===== src/rtl/game_pkg.sv =====
// Shared definitions for the game sources on the 4-bit display mux.
//   VAL_BLANK / VAL_FAIL : reserved display codes
//   state_t              : reaction-game FSM states
//   lfsr_next            : one step of the 8-bit x^8+x^6+x^5+x^4+1 Fibonacci LFSR
package game_pkg;

    localparam logic [3:0] VAL_BLANK = 4'd12;
    localparam logic [3:0] VAL_FAIL  = 4'd15;

    typedef enum logic [2:0] {
        IDLE   = 3'd0,
        WAIT   = 3'd1,
        TARGET = 3'd2,
        RESULT = 3'd3,
        FAIL   = 3'd4
    } state_t;

    // Shift left; feedback taps are bits 8,6,5,4 in polynomial numbering.
    function automatic logic [7:0] lfsr_next(input logic [7:0] r);
        return {r[6:0], r[7] ^ r[5] ^ r[4] ^ r[3]};
    endfunction

endpackage


===== src/rtl/game_reaction_if.sv =====
// Button/display bundle of the reaction game.
//   btn1..btn4 : debounced, game-gated single-cycle button pulses
//   value      : 4-bit display code towards the display mux
// master = button/display side, slave = game core.
interface game_reaction_if;

    logic       btn1;
    logic       btn2;
    logic       btn3;
    logic       btn4;
    logic [3:0] value;

    modport master (
        output btn1, btn2, btn3, btn4,
        input  value
    );

    modport slave (
        input  btn1, btn2, btn3, btn4,
        output value
    );

endinterface


===== src/rtl/reaction_lfsr.sv =====
// Free-running 8-bit pseudo-random source, reusable by other games.
//   clk   : system clock
//   reset : asynchronous, active-high; loads SEED
//   rnd   : current LFSR state, advances every clk, never 0 for a non-zero SEED
module reaction_lfsr
    import game_pkg::*;
#(
    parameter logic [7:0] SEED = 8'hA5
) (
    input  logic       clk,
    input  logic       reset,
    output logic [7:0] rnd
);

    always_ff @(posedge clk or posedge reset) begin
        if (reset) begin
            rnd <= SEED;
        end else begin
            rnd <= lfsr_next(rnd);
        end
    end

endmodule


===== src/rtl/game_reaction.sv =====
// Reaction-time game (display mux source 2'b11).
// After a random delay a target digit 1..4 is shown; the player presses the
// matching button and gets a 0..9 score (lower is faster) or the fail code.
//   clk   : system clock
//   reset : asynchronous, active-high
//   bus   : slave side of game_reaction_if (btn1..btn4 in, value out)
// value is fully registered: 12 blank, 1..4 target, 0..9 score, 15 fail.
module game_reaction
    import game_pkg::*;
#(
    parameter int unsigned TICK_DIV      = 100000,
    parameter int unsigned MIN_DELAY     = 100,
    parameter int unsigned SCORE_TICKS   = 10,
    parameter int unsigned TIMEOUT_TICKS = 200
) (
    input  logic            clk,
    input  logic            reset,
    game_reaction_if.slave  bus
);

    localparam int unsigned PW = (TICK_DIV > 1) ? $clog2(TICK_DIV) : 1;
    localparam int unsigned DW = $clog2(MIN_DELAY + 256);
    localparam int unsigned RW = $clog2(TIMEOUT_TICKS + 1);
    localparam int unsigned SW = (SCORE_TICKS > 1) ? $clog2(SCORE_TICKS) : 1;

    localparam logic [PW-1:0] PRESC_MAX = PW'(TICK_DIV - 1);
    localparam logic [RW-1:0] RT_MAX    = RW'(TIMEOUT_TICKS);
    localparam logic [SW-1:0] SDIV_MAX  = SW'(SCORE_TICKS - 1);

    state_t        state_q;
    logic [PW-1:0] presc_q;
    logic [DW-1:0] delay_q;
    logic [RW-1:0] rt_q;
    logic [SW-1:0] sdiv_q;
    logic [3:0]    score_q;
    logic [1:0]    tidx_q;
    logic [3:0]    value_q;

    logic [7:0]    rnd;
    logic [3:0]    btn_vec;
    logic [3:0]    match_mask;
    logic          any;
    logic          tick;
    logic [DW-1:0] new_delay;

    reaction_lfsr u_lfsr (
        .clk   (clk),
        .reset (reset),
        .rnd   (rnd)
    );

    assign btn_vec    = {bus.btn4, bus.btn3, bus.btn2, bus.btn1};
    assign any        = |btn_vec;
    assign match_mask = 4'b0001 << tidx_q;
    assign tick       = (presc_q == PRESC_MAX);
    assign new_delay  = DW'(MIN_DELAY) + DW'(rnd);
    assign bus.value  = value_q;

    always_ff @(posedge clk or posedge reset) begin
        if (reset) begin
            state_q <= IDLE;
            presc_q <= '0;
            delay_q <= '0;
            rt_q    <= '0;
            sdiv_q  <= '0;
            score_q <= '0;
            tidx_q  <= '0;
            value_q <= VAL_BLANK;
        end else begin
            presc_q <= tick ? '0 : presc_q + PW'(1);

            // Every branch that changes state also clears the prescaler so the
            // first tick of the new state lands exactly TICK_DIV cycles later.
            unique case (state_q)
                IDLE, RESULT, FAIL: begin
                    if (any) begin
                        state_q <= WAIT;
                        delay_q <= new_delay;
                        presc_q <= '0;
                        value_q <= VAL_BLANK;
                    end
                end

                WAIT: begin
                    if (any) begin
                        state_q <= FAIL;
                        presc_q <= '0;
                        value_q <= VAL_FAIL;
                    end else if (tick) begin
                        if (delay_q <= DW'(1)) begin
                            state_q <= TARGET;
                            delay_q <= '0;
                            presc_q <= '0;
                            tidx_q  <= rnd[1:0];
                            value_q <= {2'b00, rnd[1:0]} + 4'd1;
                            rt_q    <= '0;
                            sdiv_q  <= '0;
                            score_q <= '0;
                        end else begin
                            delay_q <= delay_q - DW'(1);
                        end
                    end
                end

                TARGET: begin
                    // A press is evaluated before the timeout, so a correct
                    // press in the timeout cycle still scores.
                    if (any) begin
                        presc_q <= '0;
                        if (btn_vec == match_mask) begin
                            state_q <= RESULT;
                            value_q <= score_q;
                        end else begin
                            state_q <= FAIL;
                            value_q <= VAL_FAIL;
                        end
                    end else if (rt_q == RT_MAX) begin
                        state_q <= FAIL;
                        presc_q <= '0;
                        value_q <= VAL_FAIL;
                    end else if (tick) begin
                        rt_q <= rt_q + RW'(1);
                        // score tracks min(rt/SCORE_TICKS, 9) without a divider
                        if (sdiv_q == SDIV_MAX) begin
                            sdiv_q <= '0;
                            if (score_q != 4'd9) begin
                                score_q <= score_q + 4'd1;
                            end
                        end else begin
                            sdiv_q <= sdiv_q + SW'(1);
                        end
                    end
                end

                default: begin
                    state_q <= IDLE;
                    value_q <= VAL_BLANK;
                end
            endcase
        end
    end

endmodule


===== src/flat_wrapper.sv =====
// flat-port wrapper written by rule: the top's interface ports become plain ports
module game_reaction_flat import game_pkg::*;
#(
    parameter int unsigned TICK_DIV      = 100000,
    parameter int unsigned MIN_DELAY     = 100,
    parameter int unsigned SCORE_TICKS   = 10,
    parameter int unsigned TIMEOUT_TICKS = 200
)
  (clk, reset, bus_btn1, bus_btn2, bus_btn3, bus_btn4, bus_value);
  game_reaction_if bus_i ();
  input  logic clk;
  input  logic reset;
  input wire logic [$bits(bus_i.btn1)-1:0] bus_btn1;
  input wire logic [$bits(bus_i.btn2)-1:0] bus_btn2;
  input wire logic [$bits(bus_i.btn3)-1:0] bus_btn3;
  input wire logic [$bits(bus_i.btn4)-1:0] bus_btn4;
  output wire logic [$bits(bus_i.value)-1:0] bus_value;
  assign bus_i.btn1 = bus_btn1;
  assign bus_i.btn2 = bus_btn2;
  assign bus_i.btn3 = bus_btn3;
  assign bus_i.btn4 = bus_btn4;
  assign bus_value = bus_i.value;
  game_reaction #(.TICK_DIV(TICK_DIV), .MIN_DELAY(MIN_DELAY), .SCORE_TICKS(SCORE_TICKS), .TIMEOUT_TICKS(TIMEOUT_TICKS)) u_core (.clk(clk), .reset(reset), .bus(bus_i));
endmodule

===== config.mk =====
export PLATFORM = asap7
export DESIGN_NAME = game_reaction_flat
export DESIGN_NICKNAME = d
export VERILOG_FILES = /design/src/rtl/game_pkg.sv /design/src/rtl/game_reaction_if.sv /design/src/rtl/reaction_lfsr.sv /design/src/rtl/game_reaction.sv /design/src/flat_wrapper.sv
export SDC_FILE = /design/constraint.sdc
export NUM_CORES = 1
export LEC_CHECK = 0
export BUFFER_PORTS_ARGS = -buffer_cell BUFx2_ASAP7_75t_R
export CAP_MARGIN = 10
export CORE_AREA = 1 1 9 13.2
export CORNER = BC
export CTS_CLUSTER_DIAMETER = 8
export DETAILED_ROUTE_END_ITERATION = 10
export DIE_AREA = 0 0 10 14.2
export MAX_ROUTING_LAYER = M5
export PLACE_DENSITY = 0.73
export SYNTH_ARGS = -nofsm -noshare
export SYNTH_HDL_FRONTEND = slang
export SYNTH_HIERARCHICAL = 1
export SYNTH_MINIMUM_KEEP_SIZE = 0
export SYNTH_SLANG_ARGS = --single-unit

===== constraint.sdc =====
# times in ps, capacitances in fF
create_clock -name clk -period 700 [get_ports clk]
set_input_delay 175 -clock clk [delete_from_list [all_inputs] [get_ports clk]]
set_output_delay 175 -clock clk [all_outputs]
set_load 10 [all_outputs]

## After elaboration in Yosys (flattened, before gate mapping)

Cells that the tools add are included.

- Add/subtract/negate cells: 7
- Magnitude comparators: 1
- Equal/unequal tests: 21
- Shift-type cells: 1
- Muxes and demuxes: 50
- Bitwise gates (word level): 4
- Reduce and logical (&&, ||, !) cells: 10

Operator list:

| cell | number |
|---|---|
| $mux W17 | 7 |
| $mux W4 | 19 |
| $pmux W17 S3 | 1 |
| $mux W8 | 6 |
| $mux W9 | 4 |
| $mux W3 | 7 |
| $pmux W9 S2 | 1 |
| $add A17 B1 Y17 const B | 1 |
| $eq A17 B17 Y1 const B | 1 |
| $pmux W4 S2 | 2 |
| $pmux W8 S2 | 1 |
| $ne A2 B1 Y1 const B | 6 |
| $pmux W4 S3 | 1 |
| $reduce_and A4 Y1 | 3 |
| $add A7 B8 Y9 const A | 1 |
| $le A9 B1 Y1 const B | 1 |
| $ne A3 B1 Y1 const B | 3 |
| $pmux W3 S3 | 1 |
| $reduce_and A9 Y1 | 1 |
| $sub A9 B1 Y9 const B | 1 |
| $add A4 B1 Y4 const B | 2 |
| $add A8 B1 Y8 const B | 1 |
| $eq A8 B8 Y1 const B | 1 |
| $reduce_and A7 Y1 | 1 |
| 15 further kinds | 21 |

- Flip-flop bits (word level): 59
- Input port bits: 6
- Output and inout port bits: 4
- Word-level logic and storage cells: 103

## Depth between registers and ports, before layout

Gate-level depths: netlist of the first run.

- Depth in word-level cells: 7
- Mapped depth: 9
- Depth with buffers taken out: 7

## By module

Netlist of the first run, hierarchy kept.

By module, submodules not included:

| module | times used | cells each | area an instance (µm²) | seq. area each (µm²) |
|---|---|---|---|---|
| game_reaction | 1 | 345 | 47.298 | 19.333 |
| reaction_lfsr | 1 | 21 | 3.995 | 3.033 |

## Least setup slack after synthesis of the first run

OpenSTA, ideal clock, no wires.

- Path type: input to register
- Start point: input bus_btn1
- End point: register u_core.delay_q[0]
- Library setup time: 14.7 ps
- Arrival: 348.0 ps
- Required time: 685.3 ps
- Slack: 337.4 ps
- Stages: 9
- Cell sequence: OR4x1 BUFx2 XNOR2x2 AO32x1 OA21x2 BUFx3 BUFx2 NAND2x1 OA21x2

- Longest elaborated chain between the ends: 3
- Elaborated cells on any way between the ends: 4
- Classes of those cells: eq/ne (2); reduce/logical (2)

Ends and longest elaborated chain:

| item | line | text |
|---|---|---|
| start, declared | flat_wrapper.sv:13 | `input wire logic [$bits(bus_i.btn1)-1:0] bus_btn1;` |
| $reduce_or A4 Y1 * | game_reaction.sv:53 | `assign any = \|btn_vec;` |
| $ne A2 B2 Y1 (no source line) or $ne A2 B1 Y1 (tied branches) | n/a |  |
| $reduce_and A4 Y1 (no source line) * | n/a |  |
| end signal, assigned | game_reaction.sv:78 | `delay_q <= new_delay;` |
| end signal, assigned | game_reaction.sv:100 | `delay_q <= delay_q - DW'(1);` |
| end, declared | game_reaction.sv:32 | `logic [DW-1:0] delay_q;` |

Every way passes the cells marked *; elsewhere a longest branch is shown, timed or not.
A chain may end at the register's enable or synchronous reset.

## Worst setup path in the final report of the first run

- Start point: input bus_btn1
- End point: register u_core.presc_q[12]

- Longest elaborated chain between the ends: 3
- Elaborated cells on any way between the ends: 5
- Classes of those cells: mux (4); reduce/logical (1)

Ends and longest elaborated chain:

| item | line | text |
|---|---|---|
| $reduce_or A4 Y1 * | game_reaction.sv:53 |  |
| $mux W17 (on tied branches) | game_reaction.sv:108, game_reaction.sv:76, game_reaction.sv:85 |  |
| $pmux W17 S3 * | game_reaction.sv:74 | `unique case (state_q)` |
| end signal, assigned | game_reaction.sv:70 | `presc_q <= tick ? '0 : presc_q + PW'(1);` |
| end, declared | game_reaction.sv:31 | `logic [PW-1:0] presc_q;` |

Marks and branches as above.

==> run_results.csv, run 1 <==
group,metric,value,unit
finish,seq_area,22.37,um^2
sta,setup_viol,0,
clock_tree,clkTransAtPathRegs,14,ps
die,boundaryPins,10,
logic_synthesis,yosys.area.top_type,"DFFASRHQNx1",
setup_path,slowest_stage,"AOI221x1",
power,ir_worst_vdd,1796,uV
sta,slew_viol_final,0,
clock_tree,cts_htree_levels,3,
drt,firstDrtPassIters,3,
placement,place_hpwl,617.2,um
clock_tree,cts_setup_buffers,0,
sta,whs,38.78,ps
sta,final_hold_viol_count,0,
power,seq_power_share,0.331,
sta,fin_setup_tns,0,ps
finish,fillers,505,
logic_synthesis,synth_area_leaders,"DFFASRHQNx1 (44%), AO21x1 (4.8%), NAND2x1 (4.8%), AND3x1 (4.6%), INVx1 (4.1%)",
clock_tree,cts_buffer_depth,2,
die,coreArea,94.30,um^2
logic_synthesis,yosysWarnings,34,
grt,overflow,0,
power,p_comb_frac,0.373,
die,fp-row-count,44,
power,intPower,0.0002426,W
power,p_total,0.0003928,W
power,power.density,6773,nW/um^2
sta,worst_pin_slew,162.3,ps
power,clkPwrFrac,0.296,
setup_path,crit_type,"primary input to register",
setup_path,cp-start-kind,"primary input",
grt,grt_max_degree,52,
drt,route.detailed.drc,0,
logic_synthesis,synth.top_cell.area_share,0.4360,
setup_path,cp_cell_sequence,"BUFx2 > OR4x1 > AO21x1 > AOI221x1 > AND3x1",
setup_path,critPathRequiredTime,730,ps
clock_tree,post_cts_resized,0,
finish,drive_gt1_frac,0.1820,
grt,grt_pass1_wl,1.420,mm
placement,portBuffers,9,
drt,routed_wl,856,um
sta,rsz0062_at_grt,"false",
die,initial_utilization,0.5439,
job,drv_cap,0,
power,power_switching,0.0001502,W
clock_tree,cts_tree,"done",
clock_tree,cts-root-buf,"BUFx4",
sta,min_period_over_period,0.4742,
die,die_w,10,um
drt,vias_per_cell,6.625,
grt,grt_pass1_vias,3273,
finish,post-route-util,0.6150,
sta,maxSlewHeadroom,0.4927,
finish,multi_input_area,25.62,um^2
grt,grt.total_usage,0.1018,
logic_synthesis,synthDistinctLibCells,38,
drt,antenna_left,0,
setup_path,r2r.worst_path.cells,6,
sta,fin_skew,2.905,ps
logic_synthesis,synth.cell_area,51.29,um^2
setup_path,critPathMaxStageDelay,57,ps
clock_tree,clk_latency,45,ps
drt,drt-initial-drc-count,71,
die,die_h,14.20,um
finish,nets,436,
sta,fin_crit,332.0,ps
drt,vias,3458,
logic_synthesis,ys_ff_latch,59,
power,power_leakage,29.41,nW
hold_path,hold_depth,1,
clock_tree,clock-sinks,59,
clock_tree,hold_buffers,0,
finish,antennaDiodeCount,0,
setup_path,crit_arrival,362,ps
clock_tree,numCtsBuffers,9,
finish,areaGrowthSynthToFinish,13.08,%
drt,routedWlPerCell,1.640,um
die,die-area,142.0,um^2
hold_path,hold_class,"register to register",
logic_synthesis,synth_area_per_cell,0.1401,um^2
setup_path,end_kind,"register",
logic_synthesis,ys_seq_area_frac,0.4360,
power,switching_share,0.3823,
logic_synthesis,syn_inst,366,
setup_path,cp_max_fo,16,
run_status,outcome,"complete, no violations",
sta,fmax,3.012,GHz
placement,place_congestion,0.5917,
[Yosys cell counts (all sizes together)]
library cell  number
XNOR2             10
NOR2              12
AND2              13
AOI221             2
NOR3               2
OR2                8
OAI21             15
OA21               8
OR5                2
AO21              28
AND4              10
OR3               18
OA31               1
AOI21             17
NAND2             28
TIEHI              2
NAND3              2
DFFASRHQN         59
OR4                6
BUF               14
AOI22              1
AND3              27
XOR2               5
AO22               6
AND5               3
AO32               7
OAI22              2
INV               48
OA211             10
[layout make-up]
type | instances | area share
inverters | 48 | 0.03620
well taps | 88 | 0.04424
flip-flops and latches | 59 | 0.3856
clock buffers | 15 | 0.03494
tie cells | 59 | 0.04449
multi-input cells | 243 | 0.4417
repair buffers | 10 | 0.01282
[worst max-delay path, delay by kind of cell]
family / cells / cell delay [ps]
compound gates: 2 / 85
simple gates: 2 / 83
buf+inv: 1 / 14
[flip-flops by register name, indices dropped and copies added (netlist names)]
signal,cells
u_core/score_q,4
u_core/bus.value,4
u_core/u_lfsr/rnd,8
u_core/tidx_q,2
u_core/sdiv_q,4
u_core/delay_q,9
u_core/state_q,3
u_core/rt_q,8
u_core/presc_q,17
[layer usage]
| layer | routed length, um | vias up | GRT usage |
|---|---|---|---|
| M7 | 0 | - | - |
| M4 | 45 | 17 | 0.01702 |
| M3 | 492 | 129 | 0.1795 |
| M5 | 20 | 0 | 0.03135 |
| M1 | - | 1332 | - |
| M2 | 298 | 1980 | 0.1487 |
| M6 | 0 | 0 | - |
[power by group through the flow]
stage / registers (W) / clock network [W] / logic, W
floorplan: 0.000128 / 0 / 0.000141
global placement: 0.000132 / 0 / 0.000145
detailed placement: 0.000132 / 0 / 0.000146
CTS: 0.000130 / 0.000117 / 0.000147
global route: 0.000131 / 0.000121 / 0.000153
finish: 0.000130 / 0.000116 / 0.000147
[path summary, 6_finish.rpt]
| kind | startpoint | to | slack, ps |
|---|---|---|---|
| worst max-delay path | bus_btn1 | u_core/presc_q[12]$_DFF_PP0_ | 368 |
| worst min-delay path | u_core/u_lfsr/rnd[6]$_DFF_PP0_ | u_core/u_lfsr/rnd[7]$_DFF_PP1_ | 39 |
| worst max register to register | u_core/state_q[2]$_DFFE_PP0P_ | u_core/presc_q[12]$_DFF_PP0_ | 403 |
| worst min register to register | u_core/u_lfsr/rnd[6]$_DFF_PP0_ | u_core/u_lfsr/rnd[7]$_DFF_PP1_ | 39 |
| max in group asynchronous | reset | u_core/bus.value[2]$_DFFE_PP1P_ | 488 |
| min in group asynchronous | reset | u_core/u_lfsr/rnd[3]$_DFF_PP0_ | 140 |
[per-stage QoR]
step / setup slack, ps / instance area [um^2] / std cells
2_1_floorplan: 337.4 / 53.79 / 423
3_3_place_gp: 326.2 / 55.97 / 507
3_5_place_dp: 322.3 / 55.97 / 507
4_1_cts: 368.9 / 58.00 / 522
5_1_grt: 361.5 / 58.00 / 522
6_report: 368.0 / 58.00 / 522
[kinds of logic (layout without fill, tap and decap cells)]
kind of cell,Yosys count,after routing,share of synthesized area
flops,59,59,0.4360
simple gates,131,131,0.2402
buf+inv,62,73,0.06282
compound gates,97,97,0.2112
xor+xnor,15,15,0.04804
other cells,2,59,0.001706
[cell usage in the layout (no fill, tap or decap), drive strengths merged, types with 7 or more instances in the layout]
cell | netlist | layout
AND2 | 13 | 13
AO32 | 7 | 7
OR2 | 8 | 8
BUF | 14 | 25
OAI21 | 15 | 15
OA211 | 10 | 10
OR3 | 18 | 18
AND3 | 27 | 27
NAND2 | 28 | 28
TIEHI | 2 | 59
INV | 48 | 48
AND4 | 10 | 10
DFFASRHQN | 59 | 59
NOR2 | 12 | 12
XNOR2 | 10 | 10
OA21 | 8 | 8
AOI21 | 17 | 17
AO21 | 28 | 28
No activity file was read; power rests on OpenSTA's default activity.
==> inputs of run 2 (changes only) <==
- ABC_AREA: not set -> 1
- CORE_AREA: 1 1 9 13.2 -> 1 1 9.8 14.3
- DIE_AREA: 0 0 10 14.2 -> 0 0 10.8 15.3
- clock period: 700 -> 310 ps (I/O delays scaled with it)
==> run_results.csv, run 2 <==
group,metric,value,unit
die,fp-row-count,48,
finish,antennaDiodeCount,0,
job,drv_cap,0,
drt,vias,3815,
grt,use_m3,0.1924,
drt,routedWlPerCell,1.534,um
setup_path,crit_start,"u_core/state_q[0]$_DFFE_PP0P_",
logic_synthesis,ys.flop_type,"DFFASRHQNx1",
logic_synthesis,syn_inst,457,
logic_synthesis,yosys.area.top_type,"DFFASRHQNx1",
logic_synthesis,synth_top_cells_by_count,"NAND2x1 (77), INVx1 (67), DFFASRHQNx1 (59)",
setup_path,r2r_slack,51,ps
setup_path,slowest_stage,"DFFASRHQNx1",
logic_synthesis,synth.cell_area,61.94,um^2
clock_tree,clock-sinks,59,
logic_synthesis,synth_area_per_cell,0.1355,um^2
setup_path,cp_top_family,"simple AND/OR/NAND/NOR gates",
logic_synthesis,yosysMostFrequentCell,"NAND2x1",
clock_tree,numCtsBuffers,9,
die,boundaryPins,10,
die,die_h,15.30,um
finish,drive_gt1_frac,0.2263,
sta,fin_setup_tns,0,ps
placement,place_hpwl,793.6,um
power,power.density,16190,nW/um^2
setup_path,crit_arrival,291,ps
clock_tree,cts_htree_levels,3,
logic_synthesis,ys_ff_latch,59,
sta,min_period_over_period,0.8370,
sta,slew_viol_final,0,
setup_path,path_buf_inv,2,
setup_path,cp_cell_sequence,"INVx3 > NAND3x2 > AOI21x1 > INVx2 > NAND3x2 > OAI21x1 > NAND2x1",
placement,portBuffers,9,
logic_synthesis,synthDistinctLibCells,38,
die,initial_utilization,0.5463,
logic_synthesis,ys_async_sr_fraction,1.000,
finish,areaGrowthSynthToFinish,12.24,%
clock_tree,cts-root-buf,"BUFx4",
clock_tree,cts_buffer_depth,2,
drt,firstDrtPassIters,4,
power,ir_worst_vdd,3753,uV
finish,largest_register,"u_core/presc_q",
finish,nets,540,
placement,place_congestion,0.5649,
die,die-area,165.2,um^2
grt,grt.total_usage,0.1045,
logic_synthesis,synth_area_leaders,"DFFASRHQNx1 (36%), NAND2x1 (11%), OAI21x1 (8.3%), NOR2x1 (5.5%), INVx1 (4.7%)",
drt,route.detailed.drc,0,
grt,m2_usage,0.1519,
setup_path,end_kind,"register",
setup_path,crit_top_cell,"NAND3x2",
setup_path,critPathMaxStageDelay,64,ps
sta,maxSlewHeadroom,0.6603,
hold_path,hold_class,"register to register",
setup_path,cp-start-kind,"register",
grt,grt_pass1_wl,1.684,mm
setup_path,crit_type,"register to register",
logic_synthesis,synth.top_cell.area_share,0.3611,
sta,rsz0062_at_grt,"false",
sta,fin_crit,259.5,ps
setup_path,r2r-start,"u_core/state_q[0]$_DFFE_PP0P_",
drt,vias_per_cell,6.008,
hold_path,worstHoldStart,"u_core/u_lfsr/rnd[6]$_DFF_PP0_",
logic_synthesis,ys_seq_area_frac,0.3611,
sta,setup_viol,0,
grt,grt_max_degree,25,
setup_path,cp_max_fo,15,
drt,routed_wl,974,um
clock_tree,clk_latency,45,ps
clock_tree,cts_setup_buffers,0,
finish,mostFrequentLayoutCell,"NAND2x1",
run_status,outcome,"complete, no violations",
finish,largest_register_ffs,17,
clock_tree,clkTransAtPathRegs,16,ps
finish,post-route-util,0.6132,
power,p_total,0.001125,W
die,coreArea,113.4,um^2
power,power_leakage,35.08,nW
drt,antenna_left,0,
drt,drt-initial-drc-count,58,
grt,m4_usage,0.01687,
finish,layout_common_cells,"NAND2x1 (77), INVx1 (67), DFFASRHQNx1 (59), TIEHIx1 (59), OAI21x1 (44)",
clock_tree,hold_buffers,0,
clock_tree,post_cts_resized,0,
grt,grt_pass1_vias,3772,
logic_synthesis,yosysWarnings,34,
finish,reg_top3,"u_core/presc_q (17), u_core/delay_q (9)",
sta,final_hold_viol_count,0,
sta,fmax,3.854,GHz
clock_tree,cts_tree,"done",
grt,top_usage_layer,"M3",
grt,overflow,0,
sta,fin_skew,2.852,ps
die,die_w,10.80,um
sta,worst_pin_slew,108.7,ps
setup_path,critPathRequiredTime,341,ps
==> run 2: changes by cell type in the layout (fill, tap and decap cells not counted), moves of 16 or more <==
| cell | previous run | this run |
|---|---|---|
| NOR2x1 | 12 | 39 |
| NAND2x1 | 28 | 77 |
| OR3x1 | 16 | 0 |
| INVx1 | 48 | 67 |
| AND3x1 | 27 | 9 |
| OAI21x1 | 15 | 44 |
==> run 2: final timing paths <==
check	endpoint	cells after the start
min in group asynchronous	u_core/u_lfsr/rnd[6]$_DFF_PP0_	2
hold reg to reg	u_core/u_lfsr/rnd[7]$_DFF_PP1_	1
max in group asynchronous	u_core/delay_q[2]$_DFFE_PP0P_	3
hold / removal	u_core/u_lfsr/rnd[7]$_DFF_PP1_	1
setup / recovery	u_core/score_q[0]$_DFFE_PP0P_	7
setup reg to reg	u_core/score_q[0]$_DFFE_PP0P_	7
==> run 2: kinds of logic after synthesis <==
group                     after synthesis  synth area share
and+or+nand+nor                       194            0.3378
AOI/OAI and AO/OA                      96            0.1733
buffers and inverters                  87           0.07698
DFF                                    59            0.3611
xor gates and xnor gates               19           0.04944
other                                   2          0.001412
==> run 2: worst reg2reg max path: stages, from the launching register on <==
cell and delay, ps:
DFFASRHQNx1 64, INVx3 20, NAND3x2 25, AOI21x1 37, INVx2 25, NAND3x2 45, OAI21x1 16, NAND2x1 12
==> run 2: stage by stage <==
step | worst slack, ps | std cells | area [um^2] | hold WS (ps)
CTS | 52.27 | 635 | 69.52 | 34.19
finish | 50.54 | 635 | 69.52 | 33.97
detailed placement | 52.31 | 619 | 67.49 | 34.01
global route | 43.32 | 635 | 69.52 | 35.76
global placement | 56.53 | 619 | 67.49 | 33.70
floorplan | 85.85 | 514 | 64.43 | 32.62
==> run 2: per-layer routing <==
| metal | part of all wire | wire [um] |
|---|---|---|
| M7 | 0 | 0 |
| M4 | 0.036 | 35 |
| M2 | 0.33 | 323 |
| M5 | 0.025 | 24 |
| M3 | 0.61 | 590 |
| M6 | 0 | 0 |
==> run 2: final cells by class <==
type	instances	area, um^2
Sequential cell	59	22.37
Fill cell	636	43.86
Clock buffer	14	1.866
Tie cell	59	2.581
Timing Repair Buffer	16	1.268
Multi-Input combinational cell	309	34.72
Inverter	80	3.762
Tap cell	96	2.799
Clock inverter	2	0.1604
==> run 2: report_power, final <==
part	total [W]	internal (W)	leakage (nW)	switching, W
sequential	0.000316	0.000255	6.20	0.0000612
clock	0.000262	0.000156	1.68	0.000107
combinational	0.000547	0.000197	27.2	0.000349
total	0.00113	0.000608	35.1	0.000517
==> inputs of run 3 (changes only) <==
- clock period: 310 -> 244 ps (I/O delays scaled with it)
==> run_results.csv, run 3 (synthesis gave the netlist of run 2 again) <==
group,metric,value,unit
drt,route.detailed.drc,0,
power,power_leakage,36.53,nW
clock_tree,cts_buffer_depth,2,
die,fp-row-count,48,
drt,firstDrtPassIters,3,
die,die_h,15.30,um
sta,worst_pin_slew,75.91,ps
clock_tree,clkTransAtPathRegs,18,ps
sta,setup_ws,12.23,ps
clock_tree,clk_latency,47,ps
setup_path,crit_arrival,264,ps
die,initial_utilization,0.5463,
sta,setup_viol,0,
sta,slew_viol_final,0,
setup_path,cp_max_fo,15,
grt,grt_max_degree,16,
grt,grt_pass1_vias,3780,
sta,whs,24.96,ps
setup_path,crit_type,"register to register",
drt,routedWlPerCell,1.498,um
die,boundaryPins,10,
finish,areaGrowthSynthToFinish,14.10,%
finish,largest_register,"u_core/presc_q",
finish,mostFrequentLayoutCell,"NAND2x1",
hold_path,hold_class,"primary input to asynchronous set/reset pin",
placement,place_hpwl,799.1,um
finish,post-route-util,0.6233,
setup_path,critPathRequiredTime,276,ps
grt,overflow,0,
placement,portBuffers,9,
finish,reg_top3,"u_core/presc_q (17), u_core/delay_q (9)",
power,ir_worst_vdd,4752,uV
sta,fin_setup_tns,0,ps
finish,largest_register_ffs,17,
clock_tree,cts_tree,"done",
sta,rsz0062_at_grt,"false",
drt,vias,3814,
placement,place_congestion,0.5777,
die,coreArea,113.4,um^2
clock_tree,clock-sinks,59,
sta,fmax,4.315,GHz
drt,vias_per_cell,5.859,
clock_tree,cts-root-buf,"BUFx4",
sta,fin_skew,3.096,ps
setup_path,crit_start,"u_core/state_q[1]$_DFFE_PP0P_",
die,die_w,10.80,um
finish,drive_gt1_frac,0.2486,
sta,maxSlewHeadroom,0.7628,
sta,min_period_over_period,0.9499,
finish,fillers,633,
clock_tree,post_cts_resized,0,
clock_tree,cts_htree_levels,3,
drt,wl_m3,577,um
grt,grt_pass1_wl,1.701,mm
setup_path,end_kind,"register",
finish,nets,556,
drt,drt-initial-drc-count,81,
finish,antennaDiodeCount,0,
setup_path,r2r-start,"u_core/state_q[1]$_DFFE_PP0P_",
setup_path,cp-start-kind,"register",
placement,pre_cts_ws,1.935,ps
die,die-area,165.2,um^2
grt,grt.total_usage,0.1061,
job,drv_cap,0,
finish,layout_common_cells,"NAND2x1 (77), INVx1 (67), DFFASRHQNx1 (59), TIEHIx1 (59), OAI21x1 (44)",
drt,routed_wl,975,um
sta,fin_crit,231.8,ps
sta,final_hold_viol_count,0,
drt,antenna_left,0,
drt,m4_length,40,um
power,power.density,20110,nW/um^2
drt,wl_m2,332,um
clock_tree,numCtsBuffers,9,
run_status,outcome,"complete, no violations",
==> run 3: cell types whose count changed in the layout (fill, tap and decap cells not counted) <==
cell    previous run  this run
BUFx12             3         0
BUFx2             10         9
BUFx3              7        19
BUFx6f             0         4
BUFx8              1         0
INVx3              3         4
INVx4              1         2
INVx5              1         4
==> run 3: layer usage <==
layer | global-route usage | up-vias | share of wire
M7 | - | - | 0
M6 | - | 0 | 0
M5 | 0.02422 | 0 | 0.024
M4 | 0.02090 | 19 | 0.041
M3 | 0.1855 | 95 | 0.59
M2 | 0.1618 | 2142 | 0.34
M1 | - | 1558 | -
==> run 3: layout make-up <==
cell class / instances / area [um^2] / area share
Multi-Input combinational cell: 309 / 34.72 / 0.4912
Sequential cell: 59 / 22.37 / 0.3165
Inverter: 80 / 3.762 / 0.05323
Timing Repair Buffer: 32 / 2.901 / 0.04106
Tap cell: 96 / 2.799 / 0.03961
Tie cell: 59 / 2.581 / 0.03652
Clock buffer: 9 / 0.9185 / 0.01300
Clock inverter: 7 / 0.6269 / 0.008871
==> run 3: worst max-delay path: stages (launching register included) <==
cell and delay, ps:
DFFASRHQNx1 57, INVx5 14, NAND3x2 16, INVx2 23
NAND2x1 11, OAI21x1 31, OAI21x1 13, BUFx6f 24
AOI21x1 15
==> run 3: power by group <==
part           internal (W)  switching [W]  total, W  leakage, nW
logic              0.000302       0.000467  0.000770         29.2
registers          0.000323      0.0000634  0.000387         6.20
clock network      0.000107       0.000158  0.000265         1.16
total              0.000733       0.000688   0.00142         36.5
==> run 3: worst paths after layout <==
| path | end | cells past startpoint | slack (ps) |
|---|---|---|---|
| setup / recovery | u_core/presc_q[13]$_DFF_PP0_ | 8 | 12 |
| setup reg to reg | u_core/presc_q[13]$_DFF_PP0_ | 8 | 12 |
| hold reg to reg | u_core/u_lfsr/rnd[7]$_DFF_PP1_ | 1 | 33 |
| min in group clk | u_core/u_lfsr/rnd[7]$_DFF_PP1_ | 1 | 33 |
| hold / removal | u_core/u_lfsr/rnd[6]$_DFF_PP0_ | 2 | 25 |
| max in group asynchronous | u_core/rt_q[1]$_DFFE_PP0P_ | 3 | 170 |
==> run 3: what timing repair did <==
item                                    CTS  global route
hold buffers                              0             0
setup buffers                             2             2
endpoints found under the setup margin    4            31
==> run 3: metrics by stage <==
stage | instance area (um^2) | power [W] | std cells
after floorplan | 64.43 | 0.001066 | 514
after global placement | 68.60 | 0.001147 | 631
after detailed placement | 68.60 | 0.001151 | 631
after CTS | 70.38 | 0.001420 | 649
after global routing | 70.67 | 0.001475 | 651
final | 70.67 | 0.001421 | 651
